[src/rtl/div_mod_seq_if.sv]
// ============================================================================
// Module      : div_mod_seq_if
// Description : Start/ready/done handshake and result bus for div_mod_seq.
// Revision    : 1.0 - initial release
// ============================================================================
`default_nettype none

interface div_mod_seq_if #(
  parameter int WIDTH = 7
);
  logic [WIDTH-1:0] a;
  logic [WIDTH-1:0] b;
  logic             start;
  logic             ready;
  logic             done;
  logic [WIDTH-1:0] quotient;
  logic [WIDTH-1:0] remainder;
  logic             div_by_zero;

  modport master (
    output a, b, start,
    input  ready, done, quotient, remainder, div_by_zero
  );

  modport slave (
    input  a, b, start,
    output ready, done, quotient, remainder, div_by_zero
  );
endinterface

`default_nettype wire

[src/rtl/div_mod_seq.sv]
// ============================================================================
// Module      : div_mod_seq
// Description : Sequential restoring unsigned divider, one quotient bit per
//               cycle; returns quotient and remainder of a / b.
//               Optional macro DIVMOD_ZERO_CHECK_EN: early exit and flag on b=0.
// Revision    : 1.0 - initial release
// ============================================================================
`default_nettype none

module div_mod_seq #(
  parameter int WIDTH = 7
) (
  input  wire logic      clk,
  input  wire logic      rst,
  input  wire logic      interboard_rst,
  div_mod_seq_if.slave   bus
);

  localparam int c_CNT_W = $clog2(WIDTH + 1);

  typedef enum logic [1:0] {
    S_IDLE = 2'd0,
    S_CALC = 2'd1,
    S_FIN  = 2'd2
  } state_t;

  state_t             r_state;
  state_t             w_next;

  // Dividend and quotient share one register: dividend bits leave at the MSB
  // while quotient bits enter at the LSB.
  logic [WIDTH-1:0]   r_dq;
  logic [WIDTH-1:0]   r_divisor;
  logic [WIDTH-1:0]   r_rem;
  logic [c_CNT_W-1:0] r_cnt;
  logic [WIDTH-1:0]   r_quotient;
  logic [WIDTH-1:0]   r_remainder;

  logic               w_rst;
  logic [WIDTH:0]     w_shift;
  logic               w_ge;
  logic [WIDTH-1:0]   w_rem_next;
  logic [WIDTH-1:0]   w_dq_next;

  assign w_rst = rst | interboard_rst;

  // The partial remainder is WIDTH+1 bits wide only during the compare; after
  // a restoring step it is always below the divisor and fits in WIDTH bits.
  assign w_shift    = {r_rem, r_dq[WIDTH-1]};
  assign w_ge       = (w_shift >= {1'b0, r_divisor});
  assign w_rem_next = w_ge ? WIDTH'(w_shift - {1'b0, r_divisor}) : w_shift[WIDTH-1:0];
  assign w_dq_next  = {r_dq[WIDTH-2:0], w_ge};

  always_ff @(posedge clk) begin
    if (w_rst) begin
      r_state <= S_IDLE;
    end else begin
      r_state <= w_next;
    end
  end

  always_comb begin
    w_next    = r_state;
    bus.ready = 1'b0;
    bus.done  = 1'b0;
    case (r_state)
      S_IDLE: begin
        bus.ready = 1'b1;
        if (bus.start) begin
`ifdef DIVMOD_ZERO_CHECK_EN
          w_next = (bus.b == '0) ? S_FIN : S_CALC;
`else
          w_next = S_CALC;
`endif
        end
      end
      S_CALC: begin
        if (r_cnt == c_CNT_W'(1)) begin
          w_next = S_FIN;
        end
      end
      S_FIN: begin
        bus.done = 1'b1;
        w_next   = S_IDLE;
      end
      default: begin
        w_next = S_IDLE;
      end
    endcase
  end

`ifdef DIVMOD_ZERO_CHECK_EN
  logic r_dbz;
`endif

  always_ff @(posedge clk) begin
    if (w_rst) begin
      r_dq        <= '0;
      r_divisor   <= '0;
      r_rem       <= '0;
      r_cnt       <= '0;
      r_quotient  <= '0;
      r_remainder <= '0;
`ifdef DIVMOD_ZERO_CHECK_EN
      r_dbz       <= 1'b0;
`endif
    end else begin
      case (r_state)
        S_IDLE: begin
          if (bus.start) begin
            r_dq      <= bus.a;
            r_divisor <= bus.b;
            r_rem     <= '0;
            r_cnt     <= c_CNT_W'(WIDTH);
`ifdef DIVMOD_ZERO_CHECK_EN
            if (bus.b == '0) begin
              r_quotient  <= '1;
              r_remainder <= bus.a;
              r_dbz       <= 1'b1;
            end
`endif
          end
        end
        S_CALC: begin
          r_dq  <= w_dq_next;
          r_rem <= w_rem_next;
          r_cnt <= r_cnt - c_CNT_W'(1);
          // Results are published only on the final step, i.e. on entry to FIN.
          if (r_cnt == c_CNT_W'(1)) begin
            r_quotient  <= w_dq_next;
            r_remainder <= w_rem_next;
`ifdef DIVMOD_ZERO_CHECK_EN
            r_dbz       <= 1'b0;
`endif
          end
        end
        default: begin
        end
      endcase
    end
  end

  assign bus.quotient  = r_quotient;
  assign bus.remainder = r_remainder;
`ifdef DIVMOD_ZERO_CHECK_EN
  assign bus.div_by_zero = r_dbz;
`else
  assign bus.div_by_zero = 1'b0;
`endif

endmodule

`default_nettype wire

[src/flat_wrapper.sv]
// flat-port wrapper written by rule: the top's interface ports become plain ports
module div_mod_seq_flat 
#(
  parameter int WIDTH = 7
)
  (clk, rst, interboard_rst, bus_a, bus_b, bus_start, bus_ready, bus_done, bus_quotient, bus_remainder, bus_div_by_zero);
  div_mod_seq_if #(.WIDTH(WIDTH)) bus_i ();
  input  wire logic clk;
  input  wire logic rst;
  input  wire logic interboard_rst;
  input wire logic [$bits(bus_i.a)-1:0] bus_a;
  input wire logic [$bits(bus_i.b)-1:0] bus_b;
  input wire logic [$bits(bus_i.start)-1:0] bus_start;
  output wire logic [$bits(bus_i.ready)-1:0] bus_ready;
  output wire logic [$bits(bus_i.done)-1:0] bus_done;
  output wire logic [$bits(bus_i.quotient)-1:0] bus_quotient;
  output wire logic [$bits(bus_i.remainder)-1:0] bus_remainder;
  output wire logic [$bits(bus_i.div_by_zero)-1:0] bus_div_by_zero;
  assign bus_i.a = bus_a;
  assign bus_i.b = bus_b;
  assign bus_i.start = bus_start;
  assign bus_ready = bus_i.ready;
  assign bus_done = bus_i.done;
  assign bus_quotient = bus_i.quotient;
  assign bus_remainder = bus_i.remainder;
  assign bus_div_by_zero = bus_i.div_by_zero;
  div_mod_seq #(.WIDTH(WIDTH)) u_core (.clk(clk), .rst(rst), .interboard_rst(interboard_rst), .bus(bus_i));
endmodule
[config.mk]
export PLATFORM = asap7
export DESIGN_NAME = div_mod_seq_flat
export DESIGN_NICKNAME = d
export VERILOG_FILES = /design/src/rtl/div_mod_seq_if.sv /design/src/rtl/div_mod_seq.sv /design/src/flat_wrapper.sv
export SDC_FILE = /design/constraint.sdc
export NUM_CORES = 1
export LEC_CHECK = 0
export BUFFER_PORTS_ARGS = -buffer_cell BUFx2_ASAP7_75t_R
export CAP_MARGIN = 20
export CORE_ASPECT_RATIO = 0.75
export CORE_UTILIZATION = 25
export CORNER = TC
export DETAILED_ROUTE_END_ITERATION = 10
export SKIP_LAST_GASP = 1
export SLEW_MARGIN = 20
export SYNTH_ARGS = -nofsm -noshare
export SYNTH_HDL_FRONTEND = slang
export SYNTH_SLANG_ARGS = --single-unit
[constraint.sdc]
# times in ps, capacitances in fF
create_clock -name clk -period 495 [get_ports clk]
set_input_delay 0 -clock clk [delete_from_list [all_inputs] [get_ports clk]]
set_output_delay 0 -clock clk [all_outputs]
set_load 2 [all_outputs]
Word level (Yosys, flattened, before mapping):

Cells that the tools add are included.
W data, S select, Z words.

* output and inout port bits: 17
* input bits: 18
* logic and storage cells: 34
* register bits after elaboration: 40

* eq/ne operators: 5
* order comparisons: 1
* $add $sub $neg: 2
* bitwise operators: 1
* muxes and demuxes: 12
* reduce and logical (&&, ||, !) cells: 6

Operator list (count)
* $pmux W7 S2: 2
* $mux W7: 3
* $ge A8 B7 Y1: 1
* $reduce_and A2 Y1: 4
* $sub A7 B7 Y7: 1
* $pmux W3 S2: 1
* $mux W2: 2
* $pmux W2 S2: 1
* $eq A3 B1 Y1 const B: 1
* $mux W3: 1
* $sub A3 B1 Y3 const B: 1
* $eq A2 B1 Y1 const B: 1
* $eq A2 B2 Y1 const B: 1
* $logic_not A2 Y1: 1
* $mux W1: 2
* $ne A2 B1 Y1 const B: 1
* $ne A2 B2 Y1 const B: 1
* $reduce_bool A2 Y1: 1
* $or A1 B1 Y1: 1

Longest topological paths before layout:

Gate-level depths: netlist (run 1).

* depth in word-level cells: 3
* depth in mapped cells: 10
* depth with buffers taken out: 9

Least setup slack after synthesis (run 1):

No wires, ideal clock.

* kind: reg2reg
* start: reg u_core.r_divisor[0]
* end: reg u_core.r_remainder[2], in the netlist u_core.bus.remainder[2]
* setup slack: 138.4 ps
* required time: 473.5 ps
* setup time: 21.5 ps
* arrival: 335.2 ps
* stages on the path, launching flop included: 11
* clock period less this slack: 356.6 ps
* path buffers: 1
* cells stage by stage: DFFHQNx1 INVx1 AND2x2 FAx1 MAJx2 OA21x2 AOI211x1 NOR2x1 BUFx6f OR4x1 NAND3x1

* longest elaborated chain between the ends: 2
* elaborated cells on any way between the ends: 3
* classes of those cells: 1 x add/sub; 1 x order compare; 1 x mux

Ends and longest elaborated chain
* from (decl): RTL line div_mod_seq.sv:33 `logic [WIDTH-1:0] r_divisor;`
* from (signal assigned): RTL line div_mod_seq.sv:112 `r_divisor <= bus.b;`
* $sub A7 B7 Y7 / $ge A8 B7 Y1 (equally long branches): RTL line div_mod_seq.sv:51, div_mod_seq.sv:50
* $mux W7 (*): RTL line div_mod_seq.sv:51 `assign w_rem_next = w_ge ? WIDTH'(w_shift - {1'b0, r_divisor}) : w_shift[WIDTH-1:0];`
* to (signal assigned): RTL line div_mod_seq.sv:131 `r_remainder <= w_rem_next;`
* to (decl): RTL line div_mod_seq.sv:37 `logic [WIDTH-1:0] r_remainder;`

Every way passes the cells marked *; elsewhere a longest branch is shown, timed or not.
A chain may end at the register's enable or synchronous reset.

Final worst setup path (run 1):

* start: reg u_core.r_divisor[0]
* end: reg u_core.r_rem[5]

* longest elaborated chain between the ends: 3
* elaborated cells on any way between the ends: 4
* classes of those cells: 1 x add/sub; 1 x order compare; 2 x mux

Ends and longest elaborated chain
* $sub A7 B7 Y7 / $ge A8 B7 Y1 (equally long branches): RTL line div_mod_seq.sv:51, div_mod_seq.sv:50
* $mux W7 (*): RTL line div_mod_seq.sv:51
* $pmux W7 S2 (*): RTL line div_mod_seq.sv:108 `case (r_state)`
* to (signal assigned): RTL line div_mod_seq.sv:126 `r_rem <= w_rem_next;`
* to (decl): RTL line div_mod_seq.sv:34 `logic [WIDTH-1:0] r_rem;`

Marked as above.

==> impl_metrics.env, run 1 <==
export IMPL_status="finished, final reports clean"
export IMPL_synth_area_top_cells="DFFHQNx1, OA211x2, OA21x2, NAND2x1, INVx1"
export IMPL_hold_viol=0
export IMPL_gp_congestion=0.5621
export IMPL_wl_m3_um=290
export IMPL_leakagePower_nw=34.51
export IMPL_yosysTopAreaCellShare=0.3524
export IMPL_cts_setup_buffers=0
export IMPL_grtUsageTotal=0.04760
export IMPL_worst_ep_arrival_time_ps=436
export IMPL_start_util=0.2574
export IMPL_fin_util=0.3050
export IMPL_seq_area_um2=11.66
export IMPL_crit_fanout=11
export IMPL_wl_per_cell_um=1.767
export IMPL_hp_class="primary input to register"
export IMPL_ant_nets=0
export IMPL_die_y_um=11.96
export IMPL_fin_setup_tns_ps=0
export IMPL_drv_slew=0
export IMPL_hold_worst_slack_ps=2.750
export IMPL_diodes=0
export IMPL_crit_required_ps=546
export IMPL_synth_cells=260
export IMPL_dp_cells=350
export IMPL_tightestPinTransition_ps=202.8
export IMPL_cp_start_kind="register"
export IMPL_die_width_um=15.29
export IMPL_grt_max_degree=34
export IMPL_synth_area_leader_cell="DFFHQNx1"
export IMPL_maxCapViolations=0
export IMPL_fp_dieArea_um2=182.9
export IMPL_dr_pass1_iters=3
export IMPL_core_area_um2=128.6
export IMPL_drc_errors=0
export IMPL_netlist_area_um2=33.10
export IMPL_wirelength_um=682
export IMPL_timing_fmax_mhz=2596
export IMPL_setup_violations=0
export IMPL_path_cells="INVx1, AND2x2, FAx1, MAJx2, OA21x2, AOI211x1, NOR2x1, AO221x2, OA211x2"
export IMPL_nFillCells=602
export IMPL_cts_tree="built"
export IMPL_ys_warn_count=1
export IMPL_multi_input_area_um2=18.47
export IMPL_synth_cell_types=36
export IMPL_cts_sinks=40
export IMPL_h_tree_depth=2
export IMPL_pin_count=35
export IMPL_clock_skew_ps=4.184
export IMPL_avgSynthCellArea_um2=0.1273
export IMPL_p_per_area_mw_per_mm2=5281
export IMPL_path_class="register to register"
export IMPL_post_route_period_util=0.7781
export IMPL_rsz0062_at_grt="no"
export IMPL_wl_m2_um=310
export IMPL_synth_seq_area_share=0.3524
export IMPL_layoutNonFillerInstCount=386
export IMPL_end_kind="register"
export IMPL_layout_nets=332
export IMPL_synth_seq_cells=40
export IMPL_num_rows=36
export IMPL_cts_made_buffers=5
export IMPL_syn_num_nets=279
export IMPL_root_buffer="BUFx4"
export IMPL_grt_pass1_wl_mm=1.116
export IMPL_drtIter0Drc=67
export IMPL_vias=2541
export IMPL_via_per_inst=6.583
export IMPL_port_buffers=33
export IMPL_cp_slowest_stage_delay_ps=62
export IMPL_worstSkewPairLatency_ps=57
export IMPL_crit_slowest_cell="DFFHQNx1"
export IMPL_cts_resized=0
export IMPL_area_growth_pct=18.50
export IMPL_hpwlAfterDp_um=506.8
export IMPL_clkTransAtPathRegs_ps=25
export IMPL_grt_pass1_vias=2335
export IMPL_layout_min_cycle_time_ps=385.2
export IMPL_cts_max_path_buffers=2
export IMPL_overflow=0
export IMPL_m4_length_um=60
export IMPL_max_slew_margin=0.3661
export IMPL_final_layout_size_suffix_gt1_frac=0.4395
export IMPL_peakVddDrop_mv=1.389
[area by class of cell]
type / count / area share
flip-flops and latches: 40 / 0.2974
repair buffers: 61 / 0.1134
tie cells: 1 / 0.001115
multi-input cells: 167 / 0.4710
inverters: 37 / 0.04164
clock inverters: 1 / 0.001859
well taps: 72 / 0.05353
clock buffers: 7 / 0.02007
[per-stage QoR]
stage               cell area [um2]  setup WS, ps   power, W
floorplan                     33.10         138.4  0.0001410
global route                  39.22         92.38  0.0002134
detailed placement            36.32         113.5  0.0001456
CTS                           39.22         110.4  0.0002076
finish                        39.22         109.8  0.0002071
global placement              36.32         121.7  0.0001454
[where the power goes]
group,total [W],internal [W],switching [W],leakage [nW]
logic,0.0000438,0.0000227,0.0000210,24.6
registers,0.000102,0.0000983,0.00000344,8.84
clock network,0.0000616,0.0000295,0.0000321,1.05
total,0.000207,0.000151,0.0000565,34.5
[final timing paths]
| kind | end | depth (start not counted) | slack, ps | start |
|---|---|---|---|---|
| setup / recovery | u_core.r_rem[5] | 9 | 110 | u_core.r_divisor[0] |
| hold reg to reg | u_core.r_rem[2] | 1 | 60 | u_core.r_rem[2] |
| setup reg to reg | u_core.r_rem[5] | 9 | 110 | u_core.r_divisor[0] |
| hold / removal | u_core.r_dq[3] | 4 | 3 | bus_start |
[registers in the layout (all words and copies together) (netlist names)]
signal / count
u_core.bus.remainder: 7
u_core.bus.quotient: 7
u_core.r_dq: 7
u_core.r_rem: 7
u_core.r_divisor: 7
u_core.r_state: 2
u_core.r_cnt: 3
[timing repair]
action	in CTS	in global routing
hold buffers	28	0
endpoints found under the hold margin	13	0
setup endpoints to repair	0	0
[logic make-up (layout without fill, tap and decap cells)]
kind of cell    count (synthesis)  count (layout)  synth area share
compound gates                 86              86            0.3035
simple gates                   68              68            0.1916
buf+inv                        52             106           0.08811
flops                          40              40            0.3524
xor+xnor                        9               9           0.04449
fa+ha+maj                       4               4           0.01850
other cells                     1               1          0.001322
[metal layers]
layer  track usage  share of wire
M2          0.1223           0.45
M6               0              0
M7               0              0
M5         0.01362          0.032
M4         0.01597          0.088
M3         0.08189           0.43
[synthesized netlist by cell type]
cell / number
AND2x2: 11
AND3x1: 9
AND4x1: 5
AO21x1: 14
AO221x1: 5
AO221x2: 1
AO22x1: 2
AO32x1: 3
AOI211x1: 4
AOI21x1: 5
BUFx2: 12
BUFx4f: 1
BUFx6f: 2
DFFHQNx1: 40
FAx1: 1
INVx1: 36
INVx2: 1
MAJx2: 2
MAJx3: 1
NAND2x1: 19
NAND3x1: 1
NOR2x1: 4
NOR3x1: 2
OA211x2: 24
OA21x2: 18
OA222x2: 1
OAI21x1: 3
OAI22x1: 6
OR2x2: 2
OR2x4: 1
OR3x1: 9
OR4x1: 5
TIELOx1: 1
XNOR2x1: 2
XNOR2x2: 5
XOR2x2: 2
[cell usage in the layout, fill, tap and decap left out, types with 2 or more instances in the layout]
master,synthesis,routed
BUFx2,12,62
OAI21x1,3,3
INVx1,36,36
AND3x1,9,9
NOR3x1,2,2
OR4x1,5,5
AO21x1,14,14
XNOR2x1,2,2
XOR2x2,2,2
AND2x2,11,11
OA211x2,24,24
AO22x1,2,2
AND4x1,5,5
AO221x1,5,5
OR3x1,9,9
OA21x2,18,18
XNOR2x2,5,5
OAI22x1,6,6
NOR2x1,4,4
OR2x2,2,2
MAJx2,2,2
AOI21x1,5,5
NAND2x1,19,19
AO32x1,3,3
DFFHQNx1,40,40
BUFx4,0,5
AOI211x1,4,4
[critical path, delay by kind of cell (launching register included)]
family	cells	cell delay, ps
AOI/OAI and AO/OA	4	154
adders and majority gates	2	63
buffers and inverters	1	18
DFF	1	62
and+or+nand+nor	2	81
Power figures use the tool's default switching activity.
==> inputs of run 2 (changes only) <==
clock period = 330 ps   (was 495 ps; I/O delays follow)
==> run 2 against run 1 <==
Against the previous run:
- global-route usage grew 0.31 points
- largest power group unchanged
- count of clock-buffer cells in the layout is the same
- highest routed layer unchanged
- sequential power grew 48%
- cell area grew 3.9%
==> impl_metrics.env, run 2 (synthesized netlist as in run 1, its figures left out) <==
export IMPL_hpwlAfterDp_um=547.2
export IMPL_grt_pass1_wl_mm=1.150
export IMPL_worstSkewPairLatency_ps=57
export IMPL_crit_required_ps=383
export IMPL_hp_class="primary input to register"
export IMPL_overflow=0
export IMPL_nFillCells=609
export IMPL_fp_dieArea_um2=182.9
export IMPL_rsz0062_at_grt="yes"
export IMPL_worst_ep_arrival_time_ps=378
export IMPL_netSwitchingFraction=0.2688
export IMPL_core_area_um2=128.6
export IMPL_path_cells="INVx1, AND2x4, FAx1, MAJx2, OA21x2, AOI211x1, NOR2x1, BUFx3, AND4x1, OR4x1"
export IMPL_layout_commonest_cell="BUFx2"
export IMPL_maxCapViolations=0
export IMPL_cp_start_kind="register"
export IMPL_grt_pass1_vias=2394
export IMPL_h_tree_depth=2
export IMPL_crit_end="u_core.bus.remainder[0]"
export IMPL_dr_pass1_iters=3
export IMPL_clock_skew_ps=3.288
export IMPL_timing_fmax_mhz=3077
export IMPL_hold_viol=0
export IMPL_wl_per_cell_um=1.801
export IMPL_seqPwrFrac=0.483
export IMPL_grtUsageTotal=0.05068
export IMPL_clkTransAtPathRegs_ps=24
export IMPL_tightestPinTransition_ps=207.1
export IMPL_multi_input_area_um2=18.53
export IMPL_r2r_slack_ps=5
export IMPL_intPower_w=0.0002294
export IMPL_crit_slowest_cell="DFFHQNx1"
export IMPL_comb_power_share=0.233
export IMPL_vias=2582
export IMPL_seq_area_um2=11.66
export IMPL_cts_sinks=40
export IMPL_diodes=0
export IMPL_pin_count=35
export IMPL_end_kind="register"
export IMPL_cp_startpoint="u_core.r_divisor[0]"
export IMPL_clockPowerShare=0.285
export IMPL_p_per_area_mw_per_mm2=7704
export IMPL_setup_violations=0
export IMPL_ant_nets=0
export IMPL_cts_made_buffers=5
export IMPL_r2r_end="u_core.bus.remainder[0]"
export IMPL_final_layout_size_suffix_gt1_frac=0.4667
export IMPL_die_y_um=11.96
export IMPL_hold_depth=4
export IMPL_cts_tree="built"
export IMPL_status="finished, final reports clean"
export IMPL_layout_nets=349
export IMPL_layout_min_cycle_time_ps=324.9
export IMPL_reg2reg_from="u_core.r_divisor[0]"
export IMPL_start_util=0.2574
export IMPL_drtIter0Drc=50
export IMPL_num_rows=36
export IMPL_path_class="register to register"
export IMPL_peakVddDrop_mv=2.227
export IMPL_setup_slack_ps=5.056
export IMPL_rr_worst_depth=10
export IMPL_via_per_inst=6.423
export IMPL_netSwitchingPower_w=0.00008436
export IMPL_final_cell_mix="BUFx2, DFFHQNx1, INVx1, OA211x2, NAND2x1"
export IMPL_area_growth_pct=23.08
export IMPL_grt_max_degree=34
export IMPL_drv_slew=0
export IMPL_root_buffer="BUFx4"
export IMPL_fin_area_um2=40.74
export IMPL_die_width_um=15.29
export IMPL_cts_max_path_buffers=2
export IMPL_max_slew_margin=0.3529
export IMPL_gp_congestion=0.5458
export IMPL_dpl_worst_slack_ps=1.333
export IMPL_drc_errors=0
export IMPL_dpl_instance_area_um2=37.69
export IMPL_port_buffers=33
export IMPL_wirelength_um=724
export IMPL_leakagePower_nw=37.42
export IMPL_crit_fanout=7
export IMPL_cp_slowest_stage_delay_ps=55
export IMPL_post_route_period_util=0.9847
## run 2: per-stage QoR
| stage | cells | hold WS (ps) | util | TNS [ps] | total power, W |
|---|---|---|---|---|---|
| CTS | 401 | 2.394 | 0.3156 | 0 | 0.0003140 |
| floorplan | 260 | 10.31 | - | -24.82 | 0.0002113 |
| finish | 402 | 3.454 | 0.3168 | 0 | 0.0003138 |
| global placement | 365 | 29.25 | 0.2931 | 0 | 0.0002232 |
| detailed placement | 365 | 29.52 | 0.2931 | 0 | 0.0002236 |
| global route | 402 | 2.617 | 0.3168 | -23.18 | 0.0003224 |
## run 2: cell type report
class | count | share of cell area
repair buffers | 78 | 0.1467
inverters | 37 | 0.04009
multi-input cells | 167 | 0.4549
clock buffers | 7 | 0.01933
well taps | 72 | 0.05154
flip-flops and latches | 40 | 0.2863
tie cells | 1 | 0.001074
## run 2: repair_timing
| action | in CTS | in global routing |
|---|---|---|
| endpoints found under the hold margin | 13 | 0 |
| setup buffers | 0 | 1 |
| resized for setup | 0 | 1 |
| hold buffers | 29 | 0 |
| setup endpoints to repair | 0 | 9 |
## run 2: critical path: cells and delay by family (launching register included)
| family | cells | cell delay [ps] |
|---|---|---|
| and+or+nand+nor | 4 | 108 |
| DFF | 1 | 55 |
| adders and majority gates | 2 | 55 |
| AOI/OAI and AO/OA | 2 | 52 |
| buffers and inverters | 2 | 50 |
## run 2: worst min-delay path by stage
| stage | startpoint | endpoint | slack, ps |
|---|---|---|---|
| 5_1_grt | bus_start | u_core.r_dq[3] | 3 |
| 4_1_cts | bus_start | u_core.r_dq[3] | 2 |
| 2_1_floorplan | bus_a[5] | u_core.r_dq[5] | 10 |
| 3_5_place_dp | bus_a[3] | u_core.r_dq[3] | 30 |
| 3_3_place_gp | bus_a[3] | u_core.r_dq[3] | 29 |
| 6_report | bus_start | u_core.r_dq[3] | 3 |
## run 2: power groups by stage
stage | combinational (W) | sequential [W] | clock, W
floorplan | 0.0000545 | 0.000157 | 0
global placement | 0.0000658 | 0.000157 | 0
detailed placement | 0.0000661 | 0.000157 | 0
CTS | 0.0000723 | 0.000151 | 0.0000903
global route | 0.0000766 | 0.000152 | 0.0000941
finish | 0.0000731 | 0.000151 | 0.0000894
## run 2: per-layer routing
layer | vias to the layer above | global-route usage | wire length (um)
M6 | 0 | 0 | 0
M3 | 118 | 0.08241 | 305
M1 | 1047 | - | -
M5 | 0 | 0.01691 | 27
M7 | - | 0 | 0
M2 | 1389 | 0.1312 | 331
M4 | 28 | 0.01969 | 59
==> inputs of run 3 (changes only) <==
clock period = 298 ps   (was 330 ps; I/O delays follow)
==> run 3 against run 2 <==
Against the previous run:
- critical path type unchanged
- highest routed layer unchanged
- sequential cell count unchanged
- sequential power increased by 11%
- final cell count increased by 5.0%
- critical path depth unchanged
- the run now ends with setup timing unresolved
- via count increased by 3.4%
- utilization increased by 1.3 points
- sequential share of layout area decreased by 1.1 points
- count of clock-buffer cells in the layout unchanged
- largest cell class unchanged
- die area unchanged
==> impl_metrics.env, run 3 (synthesized netlist as in run 1, its figures left out) <==
export IMPL_violations="setup timing"
export IMPL_hold_path_end="u_core.r_dq[4]"
export IMPL_use_m4=0.01925
export IMPL_leakagePower_nw=40.60
export IMPL_drv_slew=0
export IMPL_area_growth_pct=28.19
export IMPL_p_per_area_mw_per_mm2=8349
export IMPL_worstSkewPairLatency_ps=57
export IMPL_end_kind="register"
export IMPL_fp_dieArea_um2=182.9
export IMPL_vias=2670
export IMPL_cp_startpoint="u_core.r_divisor[0]"
export IMPL_setup_slack_ps=-35.87
export IMPL_seqPwrFrac=0.472
export IMPL_hold_viol=0
export IMPL_grt_pass1_vias=2421
export IMPL_root_buffer="BUFx4"
export IMPL_cts_tree="built"
export IMPL_layout_nets=369
export IMPL_hp_class="primary input to register"
export IMPL_tightestPinTransition_ps=123.6
export IMPL_pin_count=35
export IMPL_final_cell_mix="BUFx2, DFFHQNx1, INVx1, BUFx3, OA211x2"
export IMPL_worst_ep_arrival_time_ps=387
export IMPL_grtUsageTotal=0.05135
export IMPL_path_buf_inv=2
export IMPL_die_width_um=15.29
export IMPL_final_layout_size_suffix_gt1_frac=0.4971
export IMPL_crit_family="simple AND/OR/NAND/NOR gates"
export IMPL_setup_violations=15
export IMPL_r2r_slack_ps=-36
export IMPL_holdCritStartpoint="bus_start"
export IMPL_core_area_um2=128.6
export IMPL_clockPowerShare=0.279
export IMPL_peakVddDrop_mv=2.494
export IMPL_clock_skew_ps=3.638
export IMPL_num_rows=36
export IMPL_dr_pass1_iters=4
export IMPL_via_per_inst=6.327
export IMPL_layout_commonest_cell="BUFx2"
export IMPL_clkTransAtPathRegs_ps=24
export IMPL_hold_depth=4
export IMPL_comb_power_share=0.249
export IMPL_cts_made_buffers=5
export IMPL_use_m3=0.08276
export IMPL_cts_sinks=40
export IMPL_netSwitchingPower_w=0.00009474
export IMPL_crit_fanout=7
export IMPL_grt_pass1_wl_mm=1.166
export IMPL_cp_start_kind="register"
export IMPL_timing_fmax_mhz=2995
export IMPL_die_y_um=11.96
export IMPL_start_util=0.2574
export IMPL_path_class="register to register"
export IMPL_crit_required_ps=351
export IMPL_status="finished with violations"
export IMPL_ant_nets=0
export IMPL_h_tree_depth=2
export IMPL_post_route_period_util=1.120
export IMPL_wl_per_cell_um=1.718
export IMPL_crit_slowest_cell="DFFHQNx1"
export IMPL_reg2reg_from="u_core.r_divisor[0]"
export IMPL_grt_max_degree=20
export IMPL_use_m2=0.1343
export IMPL_max_slew_margin=0.6139
export IMPL_rr_worst_depth=10
export IMPL_cts_max_path_buffers=2
export IMPL_intPower_w=0.0002594
export IMPL_diodes=0
export IMPL_wirelength_um=725
export IMPL_fin_util=0.3299
export IMPL_netSwitchingFraction=0.2675
export IMPL_port_buffers=33
export IMPL_drc_errors=0
export IMPL_busiest_layer="M2"
export IMPL_cp_slowest_stage_delay_ps=56
export IMPL_rsz0062_at_grt="yes"
export IMPL_hpwlAfterDp_um=567.8
export IMPL_drtIter0Drc=85
export IMPL_r2r_end="u_core.bus.remainder[0]"
export IMPL_layout_min_cycle_time_ps=333.9
export IMPL_overflow=0
export IMPL_path_cells="INVx1, AND2x2, FAx1, MAJx2, OA21x2, AOI211x1, NOR2x1, BUFx3, AND4x1, OR4x1"
export IMPL_maxCapViolations=0
export IMPL_gp_congestion=0.5646
export IMPL_dpl_worst_slack_ps=-29.99
## run 3: cell count changes in the layout (fill, tap and decap cells not counted)
cell / delta
AND2x4: -1
BUFx3: +20
AND2x2: +1
## run 3: power groups by stage
stage | Sequential (W) | Combinational [W] | Clock (W)
after floorplan | 0.000174 | 0.0000604 | 0
after global placement | 0.000174 | 0.0000783 | 0
after detailed placement | 0.000174 | 0.0000789 | 0
after CTS | 0.000167 | 0.0000857 | 0.000100
after global routing | 0.000168 | 0.0000922 | 0.000105
final | 0.000167 | 0.0000880 | 0.0000989
## run 3: worst register-to-register path, stage by stage (launching register included)
cell and delay (ps):
DFFHQNx1 56, INVx1 15, AND2x2 26, FAx1 24, MAJx2 36, OA21x2 27
AOI211x1 28, NOR2x1 37, BUFx3 33, AND4x1 17, OR4x1 32
## run 3: worst max-delay path by stage
stage | endpoint | slack, ps | depth (start not counted)
2_1_floorplan | u_core.bus.remainder[2] | -46 | 10
3_3_place_gp | u_core.bus.remainder[0] | -23 | 10
3_5_place_dp | u_core.bus.remainder[0] | -30 | 10
4_1_cts | u_core.bus.remainder[0] | -33 | 10
5_1_grt | u_core.r_dq[0] | -48 | 10
6_report | u_core.bus.remainder[0] | -36 | 10
## run 3: timing repair
action	4_1_cts	5_1_grt
pin swaps	1	13
setup endpoints to repair	15	16
endpoints found under the hold margin	13	0
setup buffers	0	3
gates resized for setup	0	1
hold buffers	29	0
## run 3: through the flow
step                total power (W)  hold WS, ps  setup TNS (ps)  instance area (um2)  cells
floorplan                 0.0002340        10.31          -400.4                33.10    260
global placement          0.0002522        29.19          -218.7                39.29    384
detailed placement        0.0002529        29.13          -293.1                39.29    384
CTS                       0.0003535        1.513          -333.3                42.19    420
global route              0.0003648        3.580          -568.0                42.43    422
finish                    0.0003542        4.136          -398.5                42.43    422
## run 3: area by class of cell
cell class	instances	area, um2
Inverter	37	1.633
Clock buffer	7	0.7873
Tie cell	1	0.04374
Timing Repair Buffer	98	7.727
Sequential cell	40	11.66
Tap cell	72	2.100
Multi-Input combinational cell	167	18.47
Fill cell	636	86.17
## run 3: routing by layer
metal  vias to the layer above  wire (um)
M2                        1433        344
M3                         123        292
M6                           0          0
M1                        1087          -
M4                          27         60
M5                           0         28
M7                           -          0
